$ cat src/rtl/latency_rx_fifo.sv
// Receive-side FIFO for a fixed-latency, no-backpressure register pipeline.
// STOP is raised early enough to absorb every word already in flight.
module latency_rx_fifo #(
  parameter int WIDTH   = 4,
  parameter int DEPTH   = 8,
  parameter int LATENCY = 4
) (
  input  logic                       CLK,
  input  logic                       RESET,
  input  logic [WIDTH-1:0]           I,
  input  logic                       I_VALID,
  output logic                       STOP,
  output logic [WIDTH-1:0]           O,
  output logic                       O_VALID,
  input  logic                       O_READY,
  output logic [$clog2(DEPTH+1)-1:0] COUNT,
  output logic                       OVERFLOW
);

  localparam int AW = $clog2(DEPTH);
  localparam int CW = $clog2(DEPTH+1);

  logic [WIDTH-1:0] mem [DEPTH];
  logic [AW-1:0]    rd_ptr;
  logic [AW-1:0]    wr_ptr;
  logic [CW-1:0]    count;
  logic             overflow;
  logic             push;
  logic             pop;

  assign O_VALID  = (count != '0);
  assign O        = mem[rd_ptr];
  assign pop      = O_VALID & O_READY;
  // A full FIFO still accepts a word when a pop frees a slot in the same cycle.
  assign push     = I_VALID & ((count < CW'(DEPTH)) | pop);
  // Decoded from registered count only, so the pipeline head sees no input path.
  assign STOP     = (count >= CW'(DEPTH - LATENCY));
  assign COUNT    = count;
  assign OVERFLOW = overflow;

  always_ff @(posedge CLK) begin
    if (RESET) begin
      rd_ptr   <= '0;
      wr_ptr   <= '0;
      count    <= '0;
      overflow <= 1'b0;
    end else begin
      if (push) wr_ptr <= wr_ptr + AW'(1);
      if (pop)  rd_ptr <= rd_ptr + AW'(1);
      count <= count + CW'(push) - CW'(pop);
      if (I_VALID & ~push) overflow <= 1'b1;
    end
  end

  always_ff @(posedge CLK) begin
    if (!RESET && push) mem[wr_ptr] <= I;
  end

endmodule

$ cat config.mk
export PLATFORM = ihp-sg13g2
export DESIGN_NAME = latency_rx_fifo
export DESIGN_NICKNAME = d
export VERILOG_FILES = /design/src/rtl/latency_rx_fifo.sv
export SDC_FILE = /design/constraint.sdc
export NUM_CORES = 1
export LEC_CHECK = 0
export BUFFER_PORTS_ARGS = -buffer_cell sg13g2_buf_2
export CAP_MARGIN = 20
export CORE_MARGIN = 20
export CORE_UTILIZATION = 55
export DETAILED_ROUTE_END_ITERATION = 16
export PLACE_DENSITY_LB_ADDON = 0.05
export REMOVE_ABC_BUFFERS = 1
export SLEW_MARGIN = 30
export SYNTH_ARGS = -nofsm -noshare
export SYNTH_HDL_FRONTEND = slang
export SYNTH_SLANG_ARGS = --single-unit
$ cat constraint.sdc
create_clock -name CLK -period 3.1 [get_ports CLK]
set_input_delay 0.62 -clock CLK [delete_from_list [all_inputs] [get_ports CLK]]
set_output_delay 0.62 -clock CLK [all_outputs]
set_load 0.1 [all_outputs]
$ cat ihp-sg13g2_excerpts/config.mk
# Excerpt of ihp-sg13g2/config.mk
# A value set with ?= is a default, which the design's own settings replace.
export DONT_USE_CELLS += \
sg13g2_lgcp_1 \
sg13g2_sighold \
sg13g2_slgcp_1 \
sg13g2_dfrbp_2
export CORE_MARGIN ?= 17.5
export PLACE_DENSITY ?= 0.65
export MIN_ROUTING_LAYER    ?= Metal2
export MAX_ROUTING_LAYER    ?= Metal5
$ cat ihp-sg13g2_excerpts/tech.lef
# Excerpt of ihp-sg13g2/lef/sg13g2_tech.lef
LAYER Metal1
  TYPE ROUTING ;
  DIRECTION HORIZONTAL ;
  PITCH 0.42 ;
  WIDTH 0.16 ;
END Metal1
LAYER Metal2
  TYPE ROUTING ;
  DIRECTION VERTICAL ;
  PITCH 0.48 ;
  WIDTH 0.20 ;
END Metal2
LAYER Metal3
  TYPE ROUTING ;
  DIRECTION HORIZONTAL ;
  PITCH 0.42 ;
  WIDTH 0.20 ;
END Metal3
LAYER Metal4
  TYPE ROUTING ;
  DIRECTION VERTICAL ;
  PITCH 0.48 ;
  WIDTH 0.20 ;
END Metal4
LAYER Metal5
  TYPE ROUTING ;
  DIRECTION HORIZONTAL ;
  PITCH 0.42 ;
  WIDTH 0.20 ;
END Metal5
# Excerpt of ihp-sg13g2/lef/sg13g2_stdcell.lef
SITE CoreSite
  CLASS CORE ;
  SIZE 0.48 BY 3.78 ;
END CoreSite
$ cat ihp-sg13g2_excerpts/setRC.tcl
# Excerpt of ihp-sg13g2/setRC.tcl
# kohm/um and pF/um, for estimates until the routed wires are extracted.
set_layer_rc -layer Metal2 -resistance 2.53519E-03 -capacitance 1.69121E-04
set_layer_rc -layer Metal3 -resistance 1.54329E-03 -capacitance 1.82832E-04
set_layer_rc -layer Metal4 -resistance 6.31424E-04 -capacitance 1.66454E-04
set_layer_rc -layer Metal5 -resistance 6.84051E-04 -capacitance 8.57431E-05
set_wire_rc -signal -resistance 2.07259E-03 -capacitance 1.73072E-04
set_wire_rc -clock -resistance 2.48603E-03 -capacitance 1.44812E-04
$ cat ihp-sg13g2_excerpts/cells.lib
/* An excerpt, not the whole library; the values are those that the flow read. It holds, for a
   selection of cell families, the type with the most total area after synthesis (run 1). It also
   covers part of the worst setup path after layout (run 1). Some of that path's arcs have their
   delay table, with only the index points near the path's slews and loads. Where several tables fit
   an arc's edges, the slowest sets its delay; tables that set no delay on this path are left out.
   The other tables are samples, cut to their first index points. Everything else is left out. */
/* ihp-sg13g2/lib/sg13g2_stdcell_typ_1p20V_25C.lib */
library (sg13g2_stdcell_typ_1p20V_25C) {
  delay_model : table_lookup;
  capacitive_load_unit (1,pf);
  leakage_power_unit : "1pW";
  time_unit : "1ns";
  voltage_unit : "1V";
  input_threshold_pct_fall : 50;
  input_threshold_pct_rise : 50;
  nom_temperature : 25;
  nom_voltage : 1.2;
  output_threshold_pct_fall : 50;
  output_threshold_pct_rise : 50;
  slew_lower_threshold_pct_fall : 20;
  slew_lower_threshold_pct_rise : 20;
  slew_upper_threshold_pct_fall : 80;
  slew_upper_threshold_pct_rise : 80;
  operating_conditions (sg13g2_stdcell_typ_1p20V_25C) {
    process : 1;
    temperature : 25;
    voltage : 1.2;
  }
  power_lut_template (POWER_7x7ds1) {
    variable_1 : input_transition_time;
    variable_2 : total_output_net_capacitance;
  }
  lu_table_template (TIMING_DELAY_7x7ds1) {
    variable_1 : input_net_transition;
    variable_2 : total_output_net_capacitance;
  }
  power_lut_template (passive_POWER_7x1ds1) {
    variable_1 : input_transition_time;
  }
  cell (sg13g2_a21oi_1) {
    area : 9.072;
    cell_leakage_power : 114.477;
    pin (Y) {
      direction : "output";
      function : "!((A1*A2)+B1)";
    }
    pin (A1) {
      direction : "input";
      capacitance : 0.00301392;
    }
    pin (A2) {
      direction : "input";
      capacitance : 0.00304949;
    }
    pin (B1) {
      direction : "input";
      capacitance : 0.00287829;
    }
  }
  cell (sg13g2_buf_2) {
    area : 9.072;
    pin (X) {
      direction : "output";
      function : "A";
      timing () {
        related_pin : "A";
        timing_sense : positive_unate;
        timing_type : combinational;
        cell_fall (TIMING_DELAY_7x7ds1) {
          index_1 ("0.0186, 0.0966");
          index_2 ("0.078, 0.1296");
          values ( \
            "0.157706, 0.215185", \
            "0.195372, 0.252816" \
          );
        }
      }
    }
    pin (A) {
      direction : "input";
      capacitance : 0.00261926;
    }
  }
  cell (sg13g2_dfrbpq_1) {
    area : 48.9888;
    cell_leakage_power : 510.516;
    pin (Q) {
      direction : "output";
      function : "IQ";
      timing () {
        related_pin : "CLK";
        timing_sense : non_unate;
        timing_type : rising_edge;
        cell_rise (TIMING_DELAY_7x7ds1) {
          index_1 ("0.0186, 0.0966");
          index_2 ("0.0648, 0.108");
          values ( \
            "0.336742, 0.456284", \
            "0.374646, 0.494267" \
          );
        }
      }
    }
    pin (CLK) {
      direction : "input";
      capacitance : 0.00276968;
      internal_power () {
        rise_power (passive_POWER_7x1ds1) {
          index_1 ("0.0186, 0.0966");
          values ( \
            "0.0110468, 0.0106605" \
          );
        }
      }
    }
    pin (D) {
      direction : "input";
      capacitance : 0.00141962;
    }
    pin (RESET_B) {
      direction : "input";
      capacitance : 0.00508666;
    }
    ff (IQ,IQN) {
      clear : "RESET_B'";
      clocked_on : "CLK";
      next_state : "D";
    }
  }
  cell (sg13g2_mux2_1) {
    area : 18.144;
    cell_leakage_power : 246.339;
    pin (X) {
      direction : "output";
      function : "(!S*A0)+(S*A1)";
      timing () {
        related_pin : "A1";
        timing_sense : positive_unate;
        timing_type : combinational;
        cell_fall (TIMING_DELAY_7x7ds1) {
          index_1 ("0.0186, 0.0966");
          index_2 ("0.001, 0.0234");
          values ( \
            "0.0969935, 0.171768", \
            "0.128675, 0.204437" \
          );
        }
      }
      internal_power () {
        related_pin : "S";
        rise_power (POWER_7x7ds1) {
          index_1 ("0.0186, 0.0966, 0.174");
          index_2 ("0.001, 0.0234, 0.039");
          values ( \
            "0.00907677, 0.00945737, 0.00948487", \
            "0.00898543, 0.00934673, 0.00940513", \
            "0.00895423, 0.00924473, 0.00930633" \
          );
        }
      }
    }
    pin (A0) {
      direction : "input";
      capacitance : 0.00278055;
    }
    pin (A1) {
      direction : "input";
      capacitance : 0.00288461;
    }
    pin (S) {
      direction : "input";
      capacitance : 0.00505031;
    }
  }
  cell (sg13g2_mux4_1) {
    area : 38.1024;
    pin (X) {
      direction : "output";
      function : "(A0*(!S0*!S1))+(A1*(S0*!S1))+(A2*(!S0*S1))+(A3*(S0*S1))";
      timing () {
        related_pin : "S0";
        timing_sense : negative_unate;
        timing_type : combinational;
        when : "(A2 * !A3 * S1)";
        cell_fall (TIMING_DELAY_7x7ds1) {
          index_1 ("0.3294, 0.6408");
          index_2 ("0.001, 0.0234");
          values ( \
            "0.296848, 0.377372", \
            "0.352369, 0.433161" \
          );
        }
      }
    }
    pin (A0) {
      direction : "input";
      capacitance : 0.0027824;
    }
    pin (A1) {
      direction : "input";
      capacitance : 0.00275974;
    }
    pin (A2) {
      direction : "input";
      capacitance : 0.00278105;
    }
    pin (A3) {
      direction : "input";
      capacitance : 0.00284281;
    }
    pin (S0) {
      direction : "input";
      capacitance : 0.00824878;
    }
    pin (S1) {
      direction : "input";
      capacitance : 0.00501805;
    }
  }
  cell (sg13g2_nand2b_2) {
    area : 14.5152;
    cell_leakage_power : 207.93;
    pin (Y) {
      direction : "output";
      function : "!(!A_N*B)";
    }
    pin (A_N) {
      direction : "input";
      capacitance : 0.00219968;
    }
    pin (B) {
      direction : "input";
      capacitance : 0.00561566;
    }
  }
  cell (sg13g2_nor2_1) {
    area : 7.2576;
    cell_leakage_power : 82.9235;
    pin (Y) {
      direction : "output";
      function : "!(A+B)";
    }
    pin (A) {
      direction : "input";
      capacitance : 0.00304068;
    }
    pin (B) {
      direction : "input";
      capacitance : 0.00291906;
    }
  }
}
---- Word-level counts from Yosys, hierarchy flattened ----
Memory sizes are Yosys's and may differ from the RTL's. A register that Yosys moved wholly into a read port is not among the register bits.
Index checks and enable logic that the tools add are counted.
word-level totals
  register bits after elaboration ......... 11
  output and inout bits ................... 11
  memories ................................ 1
  input port bits ......................... 8
  logic and storage cells ................. 23
  RAM bits ................................ 32
cells by class
  magnitude comparators ................... 2
  $add $sub $neg .......................... 4
  bitwise gates (word level) .............. 5
  multiplexer cells ....................... 4
  reductions and logical operators ........ 3
memories
  name  depth  bits a word  read ports  clocked after Yosys merged registers in  wr ports  line  text
  mem   8      4            1           1                                        1         23    logic [WIDTH-1:0] mem [DEPTH];
operators with widths
  cell                 number
  $add 3x1->3 const B  2
  $mux 3               2
  $add 4x1->4          1
  $ge 4x3->1 const B   1
  $lt 4x4->1 const B   1
  $reduce_bool 4->1    1
  $sub 4x1->4          1
  $and 1x1->1          3
  $mux 1               2
  $logic_and 1x1->1    1
  $logic_not 1->1      1
  $not 1->1            1
  $or 1x1->1           1

---- Logic depth before layout (Yosys ltp) ----
Gate-level depths: netlist (run 1).
  depth after elaboration ................. 7
  depth in mapped cells ................... 5
  depth with buffers taken out ............ 4

---- Worst setup path after synthesis (run 1) ----
Ideal clock, no wire load.
  kind .................................... register -> output
  start ................................... reg count[3], in the netlist COUNT[3]
  end ..................................... out STOP
  stages on the path, launching flop included .. 3
  buffers on the path ..................... 0
  data required time ...................... 2.480 ns
  setup slack ............................. 1.385 ns
  arrival ................................. 1.095 ns
  cell sequence ........................... dfrbpq_1 inv_1 nand2_1
between the ends
  longest elaborated chain between the ends .. 1
ends and longest elaborated chain
  item                    line  text
  from (decl)             26    logic [CW-1:0] count;
  from (signal assigned)  50    count <= count + CW'(push) - CW'(pop);
  $ge 4x3->1              37    assign STOP = (count >= CW'(DEPTH - LATENCY));
  to (decl)               12    output logic STOP,
No other way between the ends.

---- Use of the excerpt's cells after synthesis (run 1) ----
cells by type
  library cell                   number  area (µm²)
  dfrbpq_1                       46      2253.5
  mux2_1                         37      671.3
  mux4_1                         8       304.8
  nor2_1                         11      79.8
  a21oi_1                        5       45.4
  nand2b_2                       3       43.5
  buf_2                          2       18.1
  types not in the excerpt (22)  55      564.3
  all cells                      167     3980.8

---- Cell delays on the worst setup path of the routed design (run 1) ----
With extracted wires. A load is pins plus wire; the timer also models wire resistance, so a delay can differ from the table's value at that load.
start of the path
  kind .................................... register -> output
  clock arrival at the launching flip-flop .. 0.2269 ns
arcs
  library cell  arc       transitions   input wire delay (ns)  input transition (ns)  output load (pF)  cell delay (ns)  arrival at the output (ns)
  dfrbpq_1      CLK to Q  rise to rise  0.0000                 0.0422                 0.1023            0.4500           0.6769
  mux4_1        S0 to X   rise to fall  0.0018                 0.4160                 0.0074            0.3352           1.0140
  mux2_1        A1 to X   fall to fall  0.0001                 0.0577                 0.0033            0.1206           1.1346
  buf_2         A to X    fall to fall  0.0000                 0.0364                 0.1025            0.1924           1.3271
end of the path
  arrival ................................. 1.3285 ns
  data required time ...................... 2.4800 ns
  setup slack ............................. 1.1515 ns

==> results of run 1 <==
==> worst max-delay path by stage <==
stage / slack, ps / cells after the start / end / start
finish: 1150 / 3 / O[3] / register
global route: 1070 / 3 / O[2] / register
CTS: 1130 / 3 / O[2] / register
detailed placement: 1370 / 5 / mem[3][3] / O_READY
global placement: 1380 / 3 / O[2] / register
floorplan: 1390 / 2 / STOP / COUNT[3]
==> worst max-delay path: stages (launching register included) <==
cell	delay, ps
dfrbpq_1	450
mux4_1	340
mux2_1	120
buf_2	190
==> registers in the layout (all words and copies together) (netlist names), named ones only <==
register and flops:
mem 32, COUNT 4, rd_ptr 3, wr_ptr 3, OVERFLOW 1
==> power by group <==
group	total [W]	internal, W	switching (W)
registers	0.000917	0.000890	0.0000268
clock network	0.000233	0.000109	0.000125
logic	0.000188	0.0000815	0.000107
total	0.00134	0.00108	0.000258
==> stage by stage <==
| step | area (sq um) | hold WS, ps | utilization | worst slack (ps) | cells |
|---|---|---|---|---|---|
| floorplan | 4244 | 296.8 | - | 1385 | 206 |
| global placement | 4443 | 282.8 | 0.6626 | 1381 | 229 |
| detailed placement | 4443 | 281.2 | 0.6626 | 1371 | 229 |
| CTS | 4585 | 298.5 | 0.6837 | 1130 | 240 |
| global route | 4585 | 312.0 | 0.6837 | 1074 | 240 |
| finish | 4585 | 291.6 | 0.6837 | 1151 | 240 |
==> Yosys cell counts (2+ instances only) <==
| library cell | n | share of area |
|---|---|---|
| o21ai_1 | 4 | 0.0091 |
| buf_1 | 3 | 0.0055 |
| xor2_1 | 3 | 0.011 |
| nor4_1 | 2 | 0.0055 |
| a21oi_1 | 5 | 0.011 |
| nand2b_1 | 4 | 0.0091 |
| a21o_1 | 3 | 0.0096 |
| nand2b_2 | 3 | 0.011 |
| nand3_1 | 3 | 0.0068 |
| inv_1 | 6 | 0.0082 |
| mux2_1 | 37 | 0.17 |
| nand4_1 | 4 | 0.011 |
| nor3_2 | 2 | 0.0082 |
| mux4_1 | 8 | 0.077 |
| nor2b_1 | 4 | 0.0091 |
| nor2_1 | 11 | 0.020 |
| nand2_1 | 5 | 0.0091 |
| dfrbpq_1 | 46 | 0.57 |
| buf_2 | 2 | 0.0046 |
| nor3_1 | 3 | 0.0068 |
==> kinds of logic after synthesis <==
logic type | count (synthesis)
AND/OR/NAND/NOR | 46
other | 1
AO/OA/AOI/OAI | 13
flip-flops | 46
XOR/XNOR | 4
buffers and inverters | 12
multiplexers | 45
==> routing by layer <==
| layer | vias up | global-route usage | share of wire |
|---|---|---|---|
| Metal1 | 746 | - | - |
| Metal2 | 668 | 0.1488 | 0.55 |
| Metal3 | 26 | 0.08483 | 0.44 |
| Metal4 | 0 | 0 | 0.011 |
| Metal5 | - | 0 | 0 |
==> cell type report <==
type / instances / area share
sequential: 46 / 0.4915
clock inverter: 2 / 0.002374
clock buffer: 9 / 0.02849
tie: 46 / 0.07281
inverter: 6 / 0.007123
multi-input combinational: 108 / 0.3542
timing repair buffer: 23 / 0.04353
==> flow_summary.yaml, run 1 <==
outcome:
  status: "completed"
detailed_routing:
  drtAntennaViolNets: 0
  first_iter_violations: 35
  wl_per_cell_um: 25.85
  route.metal3.wl_um: 2726
  dr_total_vias: 1440
  remaining_drc_errors: 0
  drt-total-wl_um: 6205
  wl_metal2_um: 3407
  viasPerCell: 6.000
  first_pass_iters: 4
  wl_metal4_um: 71
cts:
  cts_setup_buffers: 0
  cts.sinks: 46
  htree_levels: 3
  path_clk_slew_ps: 40
  ctsRootBufferMaster: "buf_4"
  clk_latency_ps: 230
  cts_resized: 0
  cts_made_buffers: 9
  postCtsHoldBufs: 0
  cts_tree: "built"
  clockBufferDepth: 2
worst_hold_path:
  hold_depth: 2
  hold_path_class: "reg -> reg"
  hp-start: "OVERFLOW"
  min_to: "OVERFLOW"
cells_and_area:
  drive_above_1_share: 0.1375
  register_area_sq_um: 2253
  fin_nets: 248
  diodes: 0
  area_growth_pct: 15.18
  multi_input_area_sq_um: 1624
  layout_common_cells: "dfrbpq_1 (46), tiehi (46), mux2_1 (37)"
  fill_cells: 309
global_route:
  grt_pass1_wl_um: 9655
  grt-ovfl-total: 0
  grt_pass1_vias: 1551
  grtUsageTotal: 0.05639
  grt_max_degree: 9
  antenna_found_initial: 0
pwr:
  p_total_w: 0.001338
  irDropWorstVdd_uv: 1869
  power.density_nw_per_um2: 291.8
  p_leak_nw: 154.3
yosys:
  synth_seq_cells: 46
  synth_area_sq_um: 3981
  synth_ff_type: "dfrbpq_1"
  netlist-cell-type-count: 29
  ys_warn_count: 1
  synth_comb_area_leader: "multiplexers"
  postSynthAreaPerCell_sq_um: 23.84
  synth_xor_area_frac: 0.01459
  synth_mux_area_frac: 0.2452
  synthCells: 167
  synth_compound_area_frac: 0.03373
  synth_simple_gate_area_frac: 0.1144
  ys_seq_area_frac: 0.5661
floorplan:
  rows: 21
  fp.dieH_um: 125.1
  start_util: 0.5936
  die_area_sq_um: 15640
  core_area_sq_um: 6706
  nWellTaps: 0
  ios: 19
  die_w_um: 125.1
placed_design:
  place.gp.congestion: 0.5030
  dp_hpwl_um: 4688
  io_buffer_count: 18
timing:
  period_needed_ps: 1949
  rsz0062_at_grt: "no"
  fin_skew_ps: 4.578
  worst_slew_pin_slew_ps: 416.0
  hold_violations: 0
  timing.fmax_mhz: 513.2
  drv_slew: 0
  finalSetupViolCount: 0
  drv_fanout: 0
  timing.final.crit_share: 0.6286
  finalSetupTns_ps: 0
  max_slew_margin: 0.8341
worst_setup_path:
  start_kind: "register"
  cp-end-kind: "primary output"
  reg2reg_depth: 4
  reg2reg_slack_ps: 1900
  timing.rr.end: "mem[3][3]"
  worstPathMaxFanout: 8
  arrival_ps: 1330
  worstSetupPathType: "reg -> out"
  cp_data_required_time_ps: 2480
  r2r-start: "COUNT[3]"
job:
  maxCapViolations: 0
Note: power is estimated with default switching activity, not from simulation.
==> inputs of run 2 (changes only) <==
- clock period: 3.1 -> 1.9 ns (I/O delays scaled with it)
==> flow_summary.yaml, run 2 (same netlist as run 1, synthesis figures left out) <==
outcome:
  status: "completed"
timing:
  timing.final.crit_share: 0.9085
  period_needed_ps: 1726
  rsz0062_at_grt: "no"
  timing.fmax_mhz: 579.3
  finalSetupTns_ps: 0
  worst_slew_pin_slew_ps: 425.8
  drv_fanout: 0
  hold_violations: 0
  worst_slack_ps: 173.9
  drv_slew: 0
  max_slew_margin: 0.8302
  fin_skew_ps: 4.002
  finalSetupViolCount: 0
cts:
  ctsRootBufferMaster: "buf_4"
  cts_resized: 0
  cts_made_buffers: 9
  postCtsHoldBufs: 0
  htree_levels: 3
  clockBufferDepth: 2
  clk_latency_ps: 230
  cts_tree: "built"
  path_clk_slew_ps: 40
  cts.sinks: 46
  cts_setup_buffers: 0
detailed_routing:
  first_iter_violations: 57
  wl_metal2_um: 3278
  drtAntennaViolNets: 0
  dr_total_vias: 1413
  route.metal3.wl_um: 2577
  viasPerCell: 5.888
  remaining_drc_errors: 0
  wl_metal4_um: 133
  drt-total-wl_um: 5989
  wl_per_cell_um: 24.95
  first_pass_iters: 4
global_route:
  grt_pass1_vias: 1502
  grt_pass1_wl_um: 9532
  grt-busiest-layer: "Metal2"
  gr-usage-metal3: 0.08573
  antenna_found_initial: 0
  grt-ovfl-total: 0
  grtUsageTotal: 0.05568
  grt_util_metal4: 0.0003000
  grt_use_metal2: 0.1440
  grt_max_degree: 9
floorplan:
  fp.dieH_um: 125.1
  rows: 21
  die_area_sq_um: 15640
  die_w_um: 125.1
  core_area_sq_um: 6706
  start_util: 0.5936
  nWellTaps: 0
  ios: 19
cells_and_area:
  layout_common_cells: "dfrbpq_1 (46), tiehi (46), mux2_1 (37)"
  register_area_sq_um: 2253
  multi_input_area_sq_um: 1624
  diodes: 0
  regMostFlops: "mem"
  fill_cells: 290
  largest_reg_flops: 32
  area_growth_pct: 15.18
  fin_nets: 248
  drive_above_1_share: 0.1375
  final_area_sq_um: 4585
pwr:
  power.density_nw_per_um2: 475.6
  p_total_w: 0.002180
  irDropWorstVdd_uv: 2724
  p_leak_nw: 158.7
worst_setup_path:
  arrival_ps: 1350
  start_kind: "register"
  critPathSlowestCell: "dfrbpq_1"
  worstPathMaxFanout: 8
  cp_data_required_time_ps: 1520
  slowest_delay_ps: 460
  worstSetupPathType: "reg -> out"
  cp-end-kind: "primary output"
  crit_chain: "mux4_1 -> mux2_1 -> buf_2"
placed_design:
  post_dp_cell_area_sq_um: 4443
  io_buffer_count: 18
  dp_hpwl_um: 4667
  place.gp.congestion: 0.5051
  place_ws_ps: 405.0
job:
  maxCapViolations: 0
worst_hold_path:
  hold_path_class: "reg -> reg"
[run 2: power breakdown]
| part | total [W] | switching, W | internal, W |
|---|---|---|---|
| Clock | 0.000376 | 0.000198 | 0.000177 |
| Sequential | 0.00150 | 0.0000452 | 0.00145 |
| Combinational | 0.000308 | 0.000175 | 0.000133 |
[run 2: final cells by class]
type,instances,area share
flip-flops and latches,46,0.4915
multi-input cells,108,0.3542
tie cells,46,0.07281
repair buffers,23,0.04353
clock buffers,9,0.02849
inverters,6,0.007123
clock inverters,2,0.002374
[run 2: path summary, 6_finish.rpt]
check / start / cells after the start / to / slack (ps)
min: OVERFLOW / 2 / OVERFLOW / 290
max: register / 3 / O[3] / 170
min reg2reg: OVERFLOW / 2 / OVERFLOW / 290
max reg2reg: COUNT[3] / 4 / mem[3][3] / 710
[run 2: metrics by stage]
stage / hold WS [ps] / cells / utilization
after floorplan: 296.8 / 206 / -
after global placement: 281.7 / 229 / 0.6626
after detailed placement: 282.0 / 229 / 0.6626
after CTS: 293.4 / 240 / 0.6837
after global routing: 311.3 / 240 / 0.6837
final: 287.0 / 240 / 0.6837
[run 2: per-layer routing]
metal   vias up  share of wire
Metal1      749              -
Metal2      633           0.55
Metal3       31           0.43
Metal4        0          0.022
Metal5        -              0
[run 2: critical path: cells and delay by family (launching register included)]
family	cells	cell delay, ps
buffers and inverters	1	190
flip-flops	1	460
multiplexers	2	470
==> inputs of run 3 (changes only) <==
==> constraint.sdc (replaced) <==
create_clock -name CLK -period 1.9 [get_ports CLK]
set_input_delay 0.19 -clock CLK [delete_from_list [all_inputs] [get_ports CLK]]
set_output_delay 0.19 -clock CLK [all_outputs]
set_load 0.1 [all_outputs]
==> flow_summary.yaml, run 3 (same netlist as run 1, synthesis figures left out) <==
worst_hold_path:
  hold_path_class: "in -> reg"
cts:
  path_clk_slew_ps: 50
  cts_tree: "built"
  cts_setup_buffers: 0
  cts.sinks: 46
  clk_latency_ps: 230
  ctsRootBufferMaster: "buf_4"
  cts_resized: 0
  htree_levels: 3
  postCtsHoldBufs: 0
  clockBufferDepth: 2
  cts_made_buffers: 9
global_route:
  grt-ovfl-total: 0
  antenna_found_initial: 0
  grt_pass1_wl_um: 9763
  grt_pass1_vias: 1522
  grt_max_degree: 9
  grtUsageTotal: 0.05659
placed_design:
  io_buffer_count: 18
  place.gp.congestion: 0.4988
  dp_hpwl_um: 4706
  post_dp_cell_area_sq_um: 4443
detailed_routing:
  remaining_drc_errors: 0
  drtAntennaViolNets: 0
  viasPerCell: 5.808
  wl_per_cell_um: 24.89
  dr_total_vias: 1394
  first_pass_iters: 4
  drt-total-wl_um: 5974
  wl_metal2_um: 3289
  first_iter_violations: 38
  route.metal3.wl_um: 2615
  wl_metal4_um: 69
pwr:
  power.density_nw_per_um2: 474.8
  p_leak_nw: 156.7
  irDropWorstVdd_uv: 2893
cells_and_area:
  final_area_sq_um: 4585
  fill_cells: 309
  fin_nets: 248
  layout_common_cells: "dfrbpq_1 (46), tiehi (46), mux2_1 (37)"
  largest_reg_flops: 32
  diodes: 0
  area_growth_pct: 15.18
  regMostFlops: "mem"
  drive_above_1_share: 0.1375
timing:
  rsz0062_at_grt: "no"
  fin_skew_ps: 3.884
  timing.final.crit_share: 0.7922
  timing.fmax_mhz: 664.3
  period_needed_ps: 1505
  finalSetupTns_ps: 0
  drv_slew: 0
  finalSetupViolCount: 0
  max_slew_margin: 0.8386
  worst_slew_pin_slew_ps: 404.8
  hold_violations: 0
  drv_fanout: 0
floorplan:
  ios: 19
  die_area_sq_um: 15640
  rows: 21
  nWellTaps: 0
  die_w_um: 125.1
  start_util: 0.5936
  fp.dieH_um: 125.1
  core_area_sq_um: 6706
worst_setup_path:
  start_kind: "register"
  critPathSlowestCell: "dfrbpq_1"
  crit_chain: "mux4_1 -> mux2_1 -> buf_2"
  cp_data_required_time_ps: 1710
  cp-end-kind: "primary output"
  worstSetupPathType: "reg -> out"
  worstPathMaxFanout: 8
  arrival_ps: 1320
  slowest_delay_ps: 440
outcome:
  status: "completed"
job:
  maxCapViolations: 0
[run 3: critical path, delay by kind of cell, from the launching register on]
kind / cells / cell delay [ps]
mux: 2 / 450
flops: 1 / 440
buf+inv: 1 / 190
[run 3: path summary, 6_finish.rpt]
kind / start / end / slack, ps / depth (start not counted)
max: register / O[2] / 390 / 3
min: I[3] / mem[5][3] / 210 / 2
max reg2reg: COUNT[3] / mem[3][1] / 720 / 4
min reg2reg: OVERFLOW / OVERFLOW / 300 / 2
[run 3: layout make-up]
type	instances	area [sq um]	area share
tie	46	333.8	0.07281
clock inverter	2	10.89	0.002374
inverter	6	32.66	0.007123
clock buffer	9	130.6	0.02849
sequential	46	2253	0.4915
multi-input combinational	108	1624	0.3542
timing repair buffer	23	199.6	0.04353
[run 3: power by group]
part	total [W]	switching, W	internal [W]
combinational	0.000307	0.000174	0.000133
sequential	0.00150	0.0000439	0.00145
clock	0.000374	0.000197	0.000177
total	0.00218	0.000415	0.00176
[run 3: stage by stage]
step | cells | total power, W | util | setup slack [ps] | hold slack [ps]
finish | 240 | 0.002177 | 0.6837 | 394.7 | 212.5
global route | 240 | 0.002253 | 0.6837 | 313.7 | 192.6
CTS | 240 | 0.002192 | 0.6837 | 365.9 | 198.6
detailed placement | 229 | 0.001821 | 0.6626 | 617.1 | 281.8
global placement | 229 | 0.001810 | 0.6626 | 610.6 | 281.7
floorplan | 206 | 0.001744 | - | 354.8 | 242.7
[run 3: metal layers]
metal | vias to the layer above | share of wire | track usage
Metal1 | 746 | - | -
Metal2 | 630 | 0.55 | 0.1398
Metal3 | 18 | 0.44 | 0.09231
Metal4 | 0 | 0.012 | 0
Metal5 | - | 0 | 0
